**src/rtl/elevator_pkg.sv**
```systemverilog
// Shared state encoding, direction constants and per-floor mask helpers for the elevator controller.
package elevator_pkg;

  typedef enum logic [1:0] {
    IDLE = 2'd0,
    MOVE = 2'd1,
    DOOR = 2'd2
  } state_t;

  localparam logic DIR_UP = 1'b1;
  localparam logic DIR_DN = 1'b0;

  function automatic logic onehot(input int idx, input int flr);
    return idx == flr;
  endfunction

  function automatic logic ahead(input int idx, input int flr, input logic up);
    return up ? (idx > flr) : (idx < flr);
  endfunction

  function automatic logic behind(input int idx, input int flr, input logic up);
    return up ? (idx < flr) : (idx > flr);
  endfunction

endpackage

```
**src/rtl/elevator_dispatch_timer.sv**
```systemverilog
// elev_timer: loadable down-counter with hold; done is the terminal-count (zero) compare.
module elev_timer #(
  parameter int W = 4
) (
  input  logic         clk,
  input  logic         reset,
  input  logic         load,
  input  logic [W-1:0] load_val,
  input  logic         hold,
  output logic         done
);

  logic [W-1:0] cnt;

  always_ff @(posedge clk) begin
    if (reset)                    cnt <= '0;
    else if (load)                cnt <= load_val;
    else if (!hold && cnt != '0)  cnt <= cnt - W'(1);
  end

  assign done = (cnt == '0);

endmodule

```
**src/rtl/elevator_dispatch.sv**
```systemverilog
// Single-car SCAN dispatcher: latches calls, times travel and door dwell, drives one-hot door-open.
// Optional `ELEV_HOME_RETURN_EN: after IDLE_CYCLES idle clocks away from floor 0 the car returns there.
//  state | meaning
//  IDLE  | parked, door closed, waiting for a call
//  MOVE  | travelling one floor per MOVE_CYCLES clocks
//  DOOR  | door open at current floor for DOOR_CYCLES clocks
module elevator_dispatch
  import elevator_pkg::*;
#(
  parameter int NFLOORS     = 4,
  parameter int MOVE_CYCLES = 4,
  parameter int DOOR_CYCLES = 3,
  parameter int IDLE_CYCLES = 16
) (
  input  logic                       clk,
  input  logic                       reset,
  input  logic [NFLOORS-1:0]         intreq,
  input  logic [NFLOORS-1:0]         extreq,
  input  logic                       stop,
  output logic [NFLOORS-1:0]         open,
  output logic [$clog2(NFLOORS)-1:0] floor,
  output logic                       dir_up,
  output logic                       moving,
  output logic [NFLOORS-1:0]         pending
);

  localparam int FW   = $clog2(NFLOORS);
  localparam int CMAX = (MOVE_CYCLES > DOOR_CYCLES)
                        ? ((MOVE_CYCLES > IDLE_CYCLES) ? MOVE_CYCLES : IDLE_CYCLES)
                        : ((DOOR_CYCLES > IDLE_CYCLES) ? DOOR_CYCLES : IDLE_CYCLES);
  localparam int CW   = $clog2(CMAX + 1);
  localparam logic [FW-1:0] TOP     = FW'(NFLOORS - 1);
  localparam logic [CW-1:0] MV_LOAD = CW'(MOVE_CYCLES - 1);
  localparam logic [CW-1:0] DR_LOAD = CW'(DOOR_CYCLES - 1);

  state_t state, state_n;
  logic [FW-1:0]      floor_n;
  logic               dir_n;
  logic [NFLOORS-1:0] req, calls, scan, at_v, ahd_v, bhd_v, svc;
  logic               any_here, any_ahead, any_behind;
  logic               decide, restart, mv_done, dr_done, mv_load, dr_load;
  logic               home_act;

  always_comb begin
    req      = intreq | extreq;
    calls    = pending | req;
    scan     = calls;
    scan[0]  = calls[0] | home_act;
    state_n  = state;
    floor_n  = floor;
    dir_n    = dir_up;
    decide   = 1'b0;
    restart  = 1'b0;

    if (!stop && state == MOVE && mv_done) begin
      if (dir_up && floor != TOP)       floor_n = floor + FW'(1);
      else if (!dir_up && floor != '0)  floor_n = floor - FW'(1);
    end

    // Masks are taken at the floor the car will occupy after this edge.
    for (int i = 0; i < NFLOORS; i++) begin
      at_v[i]  = onehot(i, int'(floor_n));
      ahd_v[i] = ahead(i, int'(floor_n), dir_up);
      bhd_v[i] = behind(i, int'(floor_n), dir_up);
    end
    any_here   = |(calls & at_v);
    any_ahead  = |(scan & ahd_v);
    any_behind = |(scan & bhd_v);

    if (!stop) begin
      case (state)
        IDLE:    decide = 1'b1;
        MOVE:    decide = mv_done;
        DOOR: begin
          if (|(req & at_v)) restart = 1'b1;
          else               decide  = dr_done;
        end
        default: state_n = IDLE;
      endcase

      if (decide) begin
        if (any_here)        state_n = DOOR;
        else if (any_ahead)  state_n = MOVE;
        else if (any_behind) begin
          state_n = MOVE;
          dir_n   = ~dir_up;
        end
        else                 state_n = IDLE;
      end

      if (floor_n == '0)       dir_n = DIR_UP;
      else if (floor_n == TOP) dir_n = DIR_DN;
    end
  end

  assign svc     = (state_n == DOOR) ? at_v : '0;
  assign mv_load = !stop && (state_n == MOVE) && (state != MOVE || mv_done);
  assign dr_load = !stop && (state_n == DOOR) && (state != DOOR || restart);

  elev_timer #(.W(CW)) u_move (
    .clk(clk), .reset(reset), .load(mv_load), .load_val(MV_LOAD),
    .hold(stop || state != MOVE), .done(mv_done)
  );

  elev_timer #(.W(CW)) u_door (
    .clk(clk), .reset(reset), .load(dr_load), .load_val(DR_LOAD),
    .hold(stop || state != DOOR), .done(dr_done)
  );

`ifdef ELEV_HOME_RETURN_EN
  localparam logic [CW-1:0] ID_LOAD = CW'(IDLE_CYCLES - 1);
  logic homing, id_done, idle_qual;

  assign idle_qual = (state == IDLE) && (calls == '0) && (floor != '0);

  elev_timer #(.W(CW)) u_idle (
    .clk(clk), .reset(reset), .load(!stop && !idle_qual), .load_val(ID_LOAD),
    .hold(stop), .done(id_done)
  );

  // The home call only steers SCAN; it never appears on pending or opens the door.
  assign home_act = homing || (!stop && idle_qual && id_done);

  always_ff @(posedge clk) begin
    if (reset) homing <= 1'b0;
    else       homing <= home_act && (floor_n != '0);
  end
`else
  assign home_act = 1'b0;
`endif

  always_ff @(posedge clk) begin
    if (reset) begin
      state   <= IDLE;
      floor   <= '0;
      dir_up  <= DIR_UP;
      pending <= '0;
    end else begin
      state   <= state_n;
      floor   <= floor_n;
      dir_up  <= dir_n;
      pending <= (pending | req) & ~svc;
    end
  end

  always_comb begin
    open = '0;
    if (state == DOOR)
      for (int i = 0; i < NFLOORS; i++) open[i] = onehot(i, int'(floor));
  end

  assign moving = (state == MOVE);

endmodule

```
**config.mk**
```make
export PLATFORM = asap7
export DESIGN_NAME = elevator_dispatch
export DESIGN_NICKNAME = d
export VERILOG_FILES = /design/src/rtl/elevator_pkg.sv /design/src/rtl/elevator_dispatch_timer.sv /design/src/rtl/elevator_dispatch.sv
export SDC_FILE = /design/constraint.sdc
export NUM_CORES = 1
export LEC_CHECK = 0
export BUFFER_PORTS_ARGS = -buffer_cell BUFx2_ASAP7_75t_R
export CORE_ASPECT_RATIO = 0.5
export CORE_MARGIN = 0.75
export CORE_UTILIZATION = 35
export CORNER = BC
export CTS_CLUSTER_DIAMETER = 8
export DETAILED_ROUTE_END_ITERATION = 12
export PLACE_DENSITY = 0.6
export SLEW_MARGIN = 10
export SYNTH_ARGS = -nofsm -noshare
export SYNTH_HDL_FRONTEND = slang
export SYNTH_SLANG_ARGS = --single-unit
```
**constraint.sdc**
```tcl
# times in ps, capacitances in fF
create_clock -name clk -period 289 [get_ports clk]
set_input_delay 43.35 -clock clk [delete_from_list [all_inputs] [get_ports clk]]
set_output_delay 43.35 -clock clk [all_outputs]
set_load 5 [all_outputs]
```
==> Word level (Yosys, flattened, before mapping) <==
Cells that the tools add are included.
{ "totals": {"wordCells": 118, "out_inout_bits": 12, "input_bits": 11, "regBits": 19} }
{ "op_classes": {"reduce_logical": 39, "addsub": 4, "mux": 35, "bitwise_logic": 10, "eq_ne": 16, "order_cmp": 6} }
{ "op_table": {"columns": ["cell", "n"], "rows": [
  ["two-way mux 2 bit", 11],
  ["two-way mux 1 bit", 21],
  ["AND 4 bit", 5],
  ["OR reduction 4 bit", 4],
  ["logical AND 1 bit", 10],
  ["logical NOT 5 bit", 2],
  ["nonzero test 5 bit", 2],
  ["subtractor 5 x 1 -> 5 bit (second input constant)", 2],
  ["equality test 2 bit (first input constant)", 4],
  ["logical NOT 2 bit", 4],
  ["two-way mux 4 bit", 2],
  ["bitwise OR 4 bit", 2],
  ["equality test 2 bit (second input constant)", 3],
  ["!= test 3 x 1 -> 1 bit (second input constant)", 2],
  ["nonzero test 2 bit", 3],
  ["nonzero test 3 bit", 2],
  ["AND reduction 5 bit", 1],
  ["equality test 1 x 2 -> 1 bit (first input constant)", 2],
  ["equality test 2 x 1 -> 1 bit (second input constant)", 2],
  ["greater-than comparator 2 bit (first input constant)", 2],
  ["logical NOT 1 bit", 4],
  ["logical OR 1 bit", 4],
  ["less-than comparator 1 x 2 -> 1 bit (first input constant)", 2],
  ["!= test 2 bit (second input constant)", 2],
  ["other kinds (10)", 12]
]} }

==> Depth between registers and ports, before layout <==
Gate-level depths: netlist of run 1.
{ "depth": {"word_depth": 18, "mapped_depth": 11} }

==> By module <==
Synthesis of run 1 repeated with hierarchy kept, for this count alone.
{ "unflattened": {"hier_cells": 233, "area_unflattened_um2": 26.594} }
{ "by_module_without_submodules": {"columns": ["module", "area_per_inst_um2", "n_inst", "cells_each", "seq_area_each_um2"], "rows": [
  ["elevator_dispatch", 16.796, 1, 153, 2.624],
  ["elev_timer", 4.899, 2, 40, 1.458]
]} }

==> Worst setup path before layout of run 1 <==
No wires, ideal clock.
{ "synth_timing": {"path_type": "register -> register", "from": "reg u_move.cnt[1]", "to": "reg u_door.cnt[0]", "t_arrival_ps": 267.0, "slack_ps": 11.8, "required_ps": 278.8, "period_less_slack_ps": 277.2, "path_stages_with_launch": 11, "setup_time_ps": 10.2, "path_cell_list": "DFFHQNx1 AND5x2 AND4x1 BUFx6f XNOR2x2 OR3x1 AND4x2 OR5x1 AND3x1 BUFx6f OA211x2"} }
{ "synth_between": {"elab_chain_len": 16, "elab_cells_between_ends": 45} }
{ "synth_lines": {"columns": ["element", "line", "source"], "rows": [
  ["start, declared", "elevator_dispatch_timer.sv:13", "logic [W-1:0] cnt;"],
  ["start signal, assigned", "elevator_dispatch_timer.sv:17", "else if (load) cnt <= load_val;"],
  ["start signal, assigned", "elevator_dispatch_timer.sv:18", "else if (!hold && cnt != '0) cnt <= cnt - W'(1);"],
  ["logical NOT 5 bit *", "elevator_dispatch_timer.sv:21", "assign done = (cnt == '0);"],
  ["logical AND 1 bit", "elevator_dispatch.sv:55", "if (!stop && state == MOVE && mv_done) begin"],
  ["two-way mux 2 bit", "elevator_dispatch.sv:55", null],
  ["less-than comparator 1 x 2 -> 1 bit (tied with other cells)", "elevator_pkg.sv:18, elevator_pkg.sv:22", null],
  ["two-way mux 1 bit", "elevator_pkg.sv:22", "return up ? (idx < flr) : (idx > flr);"],
  ["AND 4 bit", "elevator_dispatch.sv:68", "any_behind = |(scan & bhd_v);"],
  ["OR reduction 4 bit", "elevator_dispatch.sv:68", null],
  ["two-way mux 1 bit", "elevator_dispatch.sv:84", "else if (any_behind) begin"],
  ["two-way mux 1 bit", "elevator_dispatch.sv:83", "else if (any_ahead) state_n = MOVE;"],
  ["two-way mux 2 bit", "elevator_dispatch.sv:82", "if (any_here) state_n = DOOR;"],
  ["two-way mux 2 bit", "elevator_dispatch.sv:81", "if (decide) begin"],
  ["two-way mux 2 bit", "elevator_dispatch.sv:70", "if (!stop) begin"],
  ["equality test 2 bit", "elevator_dispatch.sv:98", "assign dr_load = !stop && (state_n == DOOR) && (state != DOOR || restart);"],
  ["logical AND 1 bit", "elevator_dispatch.sv:98", null],
  ["logical AND 1 bit *", "elevator_dispatch.sv:98", null],
  ["OR reduction 2 bit (no source line) *", null, null],
  ["end signal, assigned", "elevator_dispatch_timer.sv:17", null],
  ["end signal, assigned", "elevator_dispatch_timer.sv:18", null],
  ["end, declared", "elevator_dispatch_timer.sv:13", null]
]} }
Every way passes the cells marked *; elsewhere a longest branch is shown, timed or not. The select of a mux whose other input is x is not followed.
A chain may end at the register's enable or synchronous reset.

==> Worst setup path in the final report of run 1 <==
{ "layout_timing": {"from": "reg u_move.cnt[1]", "to": "reg u_door.cnt[3]"} }
Same word-level chain as after synthesis.

==> out/results.txt, run 1 <==
Status -> finished, final reports clean
Cts bufs inserted -> 3
Max-slew violations -> 0
Drt first pass iters -> 2
Pwr/cell area -> 11300 nW/um^2
Critical Path End Type -> flop
Most used DFF post-synth -> DFFHQNx1
Cts hold-fix bufs -> 0
IO Pins -> 23
Clk pin slew, worst setup/hold paths -> 19 ps
Vias/cell -> 6.89
Syn_nets -> 199
Post-synthesis async set-or-reset flop share -> 0%
CTS root buffer -> BUFx4
Syn Std Cell Area -> 22.9 sq um
Total number of vias -> 1820
Worst Path Arrival -> 317 ps
MaxCap Viol Count -> 0
Max-Slew Margin vs Limit -> 78.8%
Setup TNS Final -> 0 ps
Dominant cell type by area after synthesis -> DFFHQNx1
Max H-tree Level -> 1
Final ANT Viol Nets -> 0
Cell mode on critical path -> AND4x1
Post-Place Cell Area -> 26.5 sq um
First-pass GRT wire length -> 771 microns
Max FO, Critical Path -> 8
Clock sink count -> 19
Total global-route track usage -> 6.58%
Post-CTS setup buffers -> 0
GPL Wtd Cong -> 0.530
Mapped Cells -> 188
Die H -> 7.22 microns
Overflow after GRT -> 0
Yosys warnings -> 1
Max Clk Rate -> 3600 MHz
Synth cell types -> 36
Tmin final -> 278 ps
Antenna diodes -> 0
Core area -> 61.5 sq um
NumNets Final -> 236
Residual DRC -> 0
Sequential fraction of the synthesis area -> 24.2%
Crit-path max cell delay -> 43 ps
Mean Syn Cell Area -> 0.122 sq um
Top cell type's share of synthesized area -> 24.2%
Largest net degree at the start of global routing -> 15
Share of cells above drive strength 1 -> 47.8%
Vias in the first global route -> 1746
Initial core utilization -> 37.2%
WL final -> 474 microns
Critical path class -> reg -> reg
Worst hold path type -> in -> reg
Initial DRC count -> 45
Slowest CP cell -> DFFHQNx1
FP Rows -> 20
Port Buffers -> 22
CTS tree -> built
Worst Clk Skew -> 2.54 ps
Max VDD drop -> 2880 uV
Cell chain of the critical path -> AND5x2, AND4x1, BUFx3, AND4x1, AOI211x1, AND4x2, OR5x1, AND3x1, BUFx6f, OA211x2
Worst slew pin tran -> 67.7 ps
Clock tree buffer depth -> 2
CTS resizes -> 0
Die ar. -> 93.3 sq um
DIE WIDTH -> 12.9 microns
DPL Wire Length -> 369 microns
Lkg Pwr -> 19.0 nW
Tcrit/Tclk final -> 96.2%
Avg WL per Cell -> 1.80 microns
Fin area -> 27.1 sq um
Seq cells post-synth -> 19
Req. time, crit path -> 328 ps
Worst-skew pair later-pin latency -> 40 ps
Synth area leaders -> DFFHQNx1 (24%), AND2x2 (8.4%), NOR2x1 (6.9%)
CP Launch Type -> flop
Reg2Reg Setup Slack -> 11 ps
RSZ-0062 raised after global routing -> false
# setup viols final -> 0
Layout area overhead -> 18.3%
Final hold vios -> 0
Layout Utilization -> 44.0%
-- per-layer routing --
| metal | wire length [microns] | track usage (%) | vias to the layer above |
|---|---|---|---|
| M1 | - | - | 734 |
| M2 | 201 | 14.7 | 1000 |
| M3 | 230 | 13.7 | 69 |
| M4 | 30 | 1.90 | 17 |
| M5 | 12 | 1.60 | 0 |
| M6 | 0 | 0 | 0 |
| M7 | 0 | 0 | - |
-- stage by stage --
stage | std cells | worst slack, ps | hold slack, ps | power (mW)
after floorplan | 188 | 11.8 | 46.2 | 0.203
after global routing | 264 | 5.80 | 29.0 | 0.316
after detailed placement | 260 | 8.17 | 50.0 | 0.227
after CTS | 264 | 12.6 | 27.5 | 0.307
final | 264 | 11.0 | 27.3 | 0.306
after global placement | 260 | 10.6 | 50.9 | 0.227
-- logic make-up (layout without fill, tap and decap cells) --
kind of cell	count (synthesis)	in the layout	share of synthesized area (%)
DFF	19	19	24.2
and+or+nand+nor	91	91	37.3
xor gates and xnor gates	8	8	5.61
buffers and inverters	26	62	6.88
AOI/OAI and AO/OA	44	44	25.9
-- state kept, by name (all words and copies together) (netlist names) --
register / cells
dir_up: 1
pending: 4
state: 2
floor: 2
u_move.cnt: 5
u_door.cnt: 5
-- worst max-delay path, delay by kind of cell, from the launching register on --
| family | cells | cell delay (ps) |
|---|---|---|
| compound gates | 2 | 30 |
| buf+inv | 2 | 41 |
| flops | 1 | 43 |
| simple gates | 6 | 161 |
-- final cells by class --
type / instances / area (sq um)
clock buffer: 4 / 0.539
fill: 331 / 34.5
inverter: 18 / 0.816
multi-input combinational: 143 / 15.8
sequential: 19 / 5.54
tap: 40 / 1.17
timing repair buffer: 40 / 3.24
-- power by group --
part	leakage, nW	switching, mW	internal (mW)
combinational	15.5	0.0565	0.0520
sequential	3.04	0.00655	0.108
clock	0.457	0.0350	0.0482
total	19.0	0.0981	0.208
-- final timing paths --
path	cells past startpoint	startpoint	to
setup / recovery	10	u_move.cnt[1]	u_door.cnt[3]
hold / removal	2	reset	u_move.cnt[0]
setup reg to reg	10	u_move.cnt[1]	u_door.cnt[3]
hold reg to reg	2	u_move.cnt[4]	u_move.cnt[4]
-- synthesized netlist by cell type, types with 6 or more instances --
library cell and n:
OR2x2 7, INVx1 16, XNOR2x2 6, NOR2x1 18, AND3x1 9, OA211x2 7, OR3x1 6, AND4x1 6
AND2x2 22, AO21x1 9, DFFHQNx1 19, NAND2x1 13
-- layout by cell type, fill, tap and decap left out, types with 2 or more instances in the layout --
master / netlist / final
AND2x2: 22 / 22
BUFx2: 4 / 22
DFFHQNx1: 19 / 19
NOR2x1: 18 / 18
BUFx3: 2 / 17
INVx1: 16 / 16
NAND2x1: 13 / 13
AND3x1: 9 / 9
AO21x1: 9 / 9
OR2x2: 7 / 7
OA211x2: 7 / 7
OR3x1: 6 / 6
AND4x1: 6 / 6
XNOR2x2: 6 / 6
OR4x1: 4 / 4
OAI22x1: 4 / 4
OA21x2: 4 / 4
OA31x2: 4 / 4
AOI21x1: 3 / 3
BUFx4: 0 / 3
INVx2: 2 / 2
AO31x2: 2 / 2
AOI211x1: 2 / 2
AO32x1: 2 / 2
OA33x2: 2 / 2
OA22x2: 2 / 2
XOR2x2: 2 / 2
No activity file was read; power rests on OpenSTA's default activity.
==> inputs of run 2 (changes only) <==
Settings changed: ABC_AREA set to 1.
==> run 2 against run 1 <==
Compared with the run above: utilization rose by 1.1 points; clock power fell by 2.4%; flip-flop and latch count stayed put; setup slack got worse by 0.53 ps; register-to-register slack about the same; critical path type unchanged; highest routed layer unchanged.
==> out/results.txt, run 2 <==
Mean Syn Cell Area -> 0.120 sq um (-1.3%)
DPL Wire Length -> 360 microns (-2.2%)
Max-slew violations -> 0 (unchanged)
Internal power -> 0.264 mW (+27%)
Antenna diodes -> 0 (unchanged)
Drt first pass iters -> 2 (unchanged)
Layout area overhead -> 26.8%
Worst hold path type -> in -> reg
Most frequent cells in the layout -> BUFx3 (31), NOR2x1 (26), BUFx2 (22)
Tcrit/Tclk final -> 96.4% (+0.18 points)
Final ANT Viol Nets -> 0 (unchanged)
Worst slew pin tran -> 56.7 ps (-11.0 ps)
MaxCap Viol Count -> 0 (unchanged)
Req. time, crit path -> 319 ps (-9 ps)
Core area -> 64.9 sq um (+5.5%)
Share of cells above drive strength 1 -> 45.3% (-2.5 points)
Most frequent cells after synthesis -> NOR2x1 (27), NAND2x1 (23), DFFHQNx1 (19), INVx1 (17), AOI21x1 (15)
Syn Std Cell Area -> 23.1 sq um (+0.83%)
Switching share of total power -> 40.3% (+8.3 points)
Yosys warnings -> 1 (unchanged)
Max Clk Rate -> 3590 MHz (-0.19%)
WL final -> 432 microns (-8.9%)
Setup TNS Final -> 0 ps (unchanged)
Status -> finished, final reports clean
Setup WS pre-CTS -> 1.63 ps (-6.53 ps)
Final hold vios -> 0 (unchanged)
Max-Slew Margin vs Limit -> 82.3% (+3.5 points)
Max VDD drop -> 3260 uV (+13%)
Die H -> 7.24 microns (+0.32%)
Comb pwr share -> 53.7% (+18 points)
# setup viols final -> 0 (unchanged)
Cts bufs inserted -> 3 (unchanged)
Lkg Pwr -> 21.1 nW (+11%)
Vias in the first global route -> 1626 (-6.9%)
CTS tree -> built
IO Pins -> 23 (unchanged)
Dominant cell type by area after synthesis -> DFFHQNx1
Vias/cell -> 5.95 (-14%)
Sequential fraction of the synthesis area -> 24.0% (-0.20 points)
Avg WL per Cell -> 1.51 microns (-16%)
GPL Wtd Cong -> 0.570 (+7.5%)
Post-Place Cell Area -> 27.3 sq um (+2.9%)
Layout Utilization -> 45.1% (+1.1 points)
Synth area leaders -> DFFHQNx1 (24%), NOR2x1 (10%), NAND2x1 (8.7%)
FP Rows -> 21 (+5.0%)
Critical Path End Type -> flop
Sequential share of power -> 28.0% (-9.4 points)
Fin area -> 29.2 sq um (+8.1%)
Pwr Total -> 0.443 mW (+45%)
Clk pin slew, worst setup/hold paths -> 17 ps (-2 ps)
Most common cell after layout, fill and taps aside -> BUFx3
Overflow after GRT -> 0 (unchanged)
Cts hold-fix bufs -> 0 (unchanged)
Post-synthesis async set-or-reset flop share -> 0% (unchanged)
Total global-route track usage -> 6.02% (-0.56 points)
Tmin final -> 279 ps (+0.530 ps)
Total number of vias -> 1709 (-6.1%)
Max FO, Critical Path -> 7 (-1)
Die ar. -> 94.0 sq um (+0.68%)
Port Buffers -> 22 (unchanged)
First-pass GRT wire length -> 704 microns (-8.7%)
Critical path class -> reg -> reg
Pwr/cell area -> 15200 nW/um^2 (+34%)
Seq cells post-synth -> 19 (unchanged)
Clock sink count -> 19 (unchanged)
Worst Clk Skew -> 1.85 ps (-0.688 ps)
CP Launch Type -> flop
CTS root buffer -> BUFx4
Worst setup margin -> 10.4 ps (-0.530 ps)
Clk pwr share -> 18.3% (-8.9 points)
Count leader, synth -> NOR2x1
Synth cell types -> 28 (-22%)
Residual DRC -> 0 (unchanged)
Clock tree buffer depth -> 2 (unchanged)
Syn_nets -> 203 (+2.0%)
NumNets Final -> 257 (+8.9%)
Max H-tree Level -> 1 (unchanged)
Worst Path Arrival -> 309 ps (-8 ps)
Initial core utilization -> 35.5% (-1.6 points)
Sw power -> 0.179 mW (+82%)
DIE WIDTH -> 13.0 microns (+0.36%)
Initial DRC count -> 24 (-47%)
Most used DFF post-synth -> DFFHQNx1
Worst-skew pair later-pin latency -> 39 ps (about the same)
Biggest regs -> u_door.cnt x5, u_move.cnt x5, pending x4
Mapped Cells -> 192 (+2.1%)
Largest net degree at the start of global routing -> 12 (-3)
Top cell type's share of synthesized area -> 24.0% (-0.20 points)
## run 2: final cells by class
class	count	area, sq um
clock buffers	4	0.539
inverters	27	1.40
flip-flops and latches	19	5.58
well taps	42	1.22
fillers	350	35.7
multi-input cells	141	16.0
repair buffers	54	4.46
## run 2: critical path: stages (launching register included)
cell and delay, ps:
DFFHQNx1 45, NAND2x2 21, NOR2x2 15, NAND2x2 17
OAI21x1 13, NAND2x2 21, BUFx3 21, XOR2x2 22
AOI21x1 10, NOR2x1 10, AOI21x1 13, AOI21x1 16
NAND2x2 16, OAI21x1 16, NOR2x1 11
## run 2: worst paths after layout
path | from | end | slack [ps] | cells past startpoint
setup reg to reg | u_move.cnt[1] | u_door.cnt[0] | 10 | 14
hold / removal | reset | u_door.cnt[1] | 23 | 2
hold reg to reg | u_door.cnt[4] | u_door.cnt[4] | 48 | 2
setup / recovery | u_move.cnt[1] | u_door.cnt[0] | 10 | 14
## run 2: stage by stage
stage               hold slack (ps)  std cells
global placement               39.2        272
floorplan                      37.4        192
global route                   24.1        287
detailed placement             39.3        272
finish                         23.5        287
CTS                            23.5        276
## run 2: per-layer routing
layer / wire, microns / global-route usage (%)
M7: 0 / 0
M6: 0 / 0
M5: 15 / 1.75
M4: 20 / 1.63
M3: 207 / 12.2
M2: 189 / 13.7
## run 2: repair_timing
item | CTS | global route
setup endpoints to repair | 0 | 16
resized for setup | 0 | 8
setup buffers | 0 | 11
## run 2: cell families (layout without fill, tap and decap cells)
family                     after synthesis  after routing  share of synthesized area (%)
buffers and inverters                   32             85                           8.03
adders and majority gates                2              2                           1.14
AOI/OAI and AO/OA                       42             42                           20.3
DFF                                     19             19                           24.0
xor gates and xnor gates                 7              7                           4.87
and+or+nand+nor                         90             90                           41.7
## run 2: power groups by stage
stage          registers (mW)  clock network, mW  logic, mW
6_report                0.124             0.0813      0.238
5_1_grt                 0.125             0.0867      0.248
4_1_cts                 0.124             0.0834      0.218
3_5_place_dp            0.128                  0      0.217
3_3_place_gp            0.128                  0      0.216
2_1_floorplan           0.126                  0      0.177
==> inputs of run 3 (changes only) <==
Settings changed: PLACE_DENSITY 0.6 to 0.59, SYNTH_HIERARCHICAL set to 1, SYNTH_MINIMUM_KEEP_SIZE set to 0.
==> run 3 against run 2 <==
Compared with the run above: combinational power grew 29%; the flow now finishes with violations (setup timing); sequential power is 6% higher; utilization is 2.6 points higher; largest cell class unchanged; fmax is 10% lower.
==> out/results.txt, run 3 <==
Max-slew violations -> 0 (unchanged)
Critical path class -> reg -> reg
Final ANT Viol Nets -> 0 (unchanged)
Worst slew pin tran -> 51.9 ps (-4.76 ps)
Cts hold-fix bufs -> 0 (unchanged)
WL final -> 516 microns (+19%)
CTS tree -> built
Share of cells above drive strength 1 -> 43.0% (-2.3 points)
Hold Path Depth -> 2 (unchanged)
DPL Wire Length -> 440 microns (+22%)
Lkg Pwr -> 26.6 nW (+26%)
Syn Std Cell Area -> 28.9 sq um (+25%)
Yosys warnings -> 34 (+33)
Residual DRC -> 0 (unchanged)
Setup WS pre-CTS -> -27.0 ps (-28.6 ps)
Worst-skew pair later-pin latency -> 41 ps (+2 ps)
Avg WL per Cell -> 1.35 microns (-10%)
Req. time, crit path -> 319 ps (about the same)
Dominant cell type by area after synthesis -> DFFHQNx1
Reg2reg start -> u_move/cnt[0]
Max H-tree Level -> 1 (unchanged)
Antenna diodes -> 0 (unchanged)
CTS root buffer -> BUFx4
Tcrit/Tclk final -> 107% (+11 points)
Synth cell types -> 32 (+14%)
Core area -> 79.5 sq um (+22%)
Most used DFF post-synth -> DFFHQNx1
IO Pins -> 23 (unchanged)
Mean Syn Cell Area -> 0.114 sq um (-4.7%)
Crit-path max cell delay -> 45 ps (about the same)
Total number of vias -> 2138 (+25%)
Hold EP -> u_move/cnt[0]
WP depth -> 17 (+3)
Drt first pass iters -> 2 (unchanged)
Violated checks -> setup timing
Die ar. -> 114 sq um (+21%)
Total global-route track usage -> 6.16% (+0.14 points)
Tmin final -> 310 ps (+31.0 ps)
DIE WIDTH -> 14.3 microns (+10%)
Most common cell after layout, fill and taps aside -> BUFx3
Post-synthesis async set-or-reset flop share -> 0% (unchanged)
Clock tree buffer depth -> 2 (unchanged)
Final non-filler cell total -> 383 (+33%)
Critical Path End Type -> flop
Port Buffers -> 22 (unchanged)
Vias in the first global route -> 2201 (+35%)
# setup viols final -> 14 (+14)
Pwr Total -> 0.504 mW (+14%)
Worst Path Arrival -> 340 ps (+31 ps)
RR Endpoint -> u_move/cnt[0]
Max FO, Critical Path -> 7 (unchanged)
Max VDD drop -> 3810 uV (+17%)
Overflow after GRT -> 0 (unchanged)
Most frequent cells after synthesis -> NOR2x1 (39), INVx1 (36), NAND2x1 (31), AOI21x1 (20), OAI21x1 (20)
Pwr/cell area -> 13300 nW/um^2 (-12%)
Biggest regs -> u_door/cnt x5, u_move/cnt x5, pending x4
Hold path start -> reset
Max-Slew Margin vs Limit -> 83.8% (+1.5 points)
Layout area overhead -> 31.2%
Worst Clk Skew -> 3.29 ps (+1.44 ps)
MaxCap Viol Count -> 0 (unchanged)
Initial core utilization -> 36.3% (+0.77 points)
Cell chain of the critical path -> NAND2x2, NOR3x2, INVx3, NOR3x2, NAND2x1, NAND2x2, BUFx6f, NOR2x2, AOI22x1, NAND2x2, AOI21x1, AOI21x1, NOR3x1, BUFx6f, AOI21x1, NAND2x1, AOI21x1
NumNets Final -> 349 (+36%)
Count leader, synth -> NOR2x1
Final hold vios -> 0 (unchanged)
Mapped Cells -> 252 (+31%)
Clock sink count -> 19 (unchanged)
RSZ-0062 raised after global routing -> true
Synth area leaders -> DFFHQNx1 (19%), NOR2x1 (12%), NAND2x1 (9.4%)
Status -> complete, but fails checks
Worst setup margin -> -20.6 ps (-31.0 ps)
Reg2Reg Setup Slack -> -21 ps (-31 ps)
Largest net degree at the start of global routing -> 13 (+1)
Max Clk Rate -> 3230 MHz (-10%)
First-pass GRT wire length -> 889 microns (+26%)
Dpl cells -> 369 (+36%)
Buf/Inv on CP -> 3 (+2)
GPL Wtd Cong -> 0.528 (-7.3%)
Top cell type's share of synthesized area -> 19.2% (-4.8 points)
CP Launch Type -> flop
Slowest CP cell -> DFFHQNx1
Clk pin slew, worst setup/hold paths -> 17 ps (about the same)
FF-to-FF path depth -> 17 (+3)
Sequential fraction of the synthesis area -> 19.2% (-4.8 points)
Cell mode on critical path -> AOI21x1
Most frequent cells in the layout -> BUFx3 (49), NOR2x1 (39), INVx1 (33)
Seq cells post-synth -> 19 (unchanged)
FILL cells -> 422 (+21%)
Vias/cell -> 5.58 (-6.3%)
Worst hold path type -> in -> reg
Die H -> 7.92 microns (+9.4%)
Delay-heaviest family, CP -> simple AND/OR/NAND/NOR gates
FP Rows -> 23 (+9.5%)
Initial DRC count -> 26 (+8.3%)
Cts bufs inserted -> 3 (unchanged)
-- run 3: through the flow --
step	setup TNS (ps)	instance area, sq um	hold slack [ps]	utilization (%)
detailed placement	-267	36.2	47.4	45.6
global route	-336	37.9	24.6	47.6
global placement	-216	36.2	47.3	45.6
floorplan	-242	29.6	38.1	-
finish	-167	37.9	25.0	47.6
CTS	-182	37.3	24.8	46.9
-- run 3: worst register-to-register path, delay by kind of cell (launching register included) --
| family | cells | stage delay [ps] |
|---|---|---|
| buffers and inverters | 3 | 55 |
| DFF | 1 | 45 |
| and+or+nand+nor | 9 | 136 |
| AOI/OAI and AO/OA | 5 | 64 |
-- run 3: area by class of cell --
| type | count | area, sq um | share of cell area [%] |
|---|---|---|---|
| Inverter | 42 | 2.11 | 5.58 |
| Tap cell | 46 | 1.34 | 3.54 |
| Multi-Input combinational cell | 182 | 20.8 | 55.1 |
| Timing Repair Buffer | 80 | 7.20 | 19.0 |
| Clock buffer | 4 | 0.379 | 1.00 |
| Tie cell | 10 | 0.437 | 1.16 |
| Sequential cell | 19 | 5.54 | 14.6 |
-- run 3: worst max path at each step --
stage / end / from / slack (ps)
after CTS: u_move/cnt[0] / u_move/cnt[3] / -20
after global routing: u_door/cnt[1] / u_move/cnt[0] / -33
after global placement: u_door/cnt[1] / u_move/cnt[1] / -23
after floorplan: u_door/cnt[1] / u_move/cnt[0] / -30
after detailed placement: u_door/cnt[1] / u_move/cnt[1] / -27
final: u_move/cnt[0] / u_move/cnt[0] / -21
-- run 3: repair_timing --
item,in CTS,in global routing
setup buffers,6,6
pin swaps,16,17
cloned,0,1
endpoints found under the setup margin,14,17
gates resized for setup,3,5
-- run 3: report_power, final --
| part | switching [mW] | internal [mW] |
|---|---|---|
| logic | 0.171 | 0.136 |
| clock network | 0.0359 | 0.0295 |
| registers | 0.0135 | 0.118 |
| total | 0.221 | 0.283 |
-- run 3: kinds of logic (layout without fill, tap and decap cells) --
logic type / count (synthesis) / after routing / synth area share, %
XOR/XNOR: 2 / 2 / 1.11
adder cells (fa/ha/maj): 3 / 3 / 1.36
flip-flops: 19 / 19 / 19.2
buffers and inverters: 49 / 126 / 9.25
AND/OR/NAND/NOR: 115 / 115 / 42.5
AO/OA/AOI/OAI: 62 / 62 / 26.2
other: 2 / 10 / 0.303
-- run 3: metal layers --
metal	global-route usage, %	vias to the layer above	routed length, microns
M3	13.8	70	261
M2	12.2	1094	214
M7	0	-	0
M4	2.07	22	24
M5	1.63	0	16
M1	-	952	-
M6	0	0	0
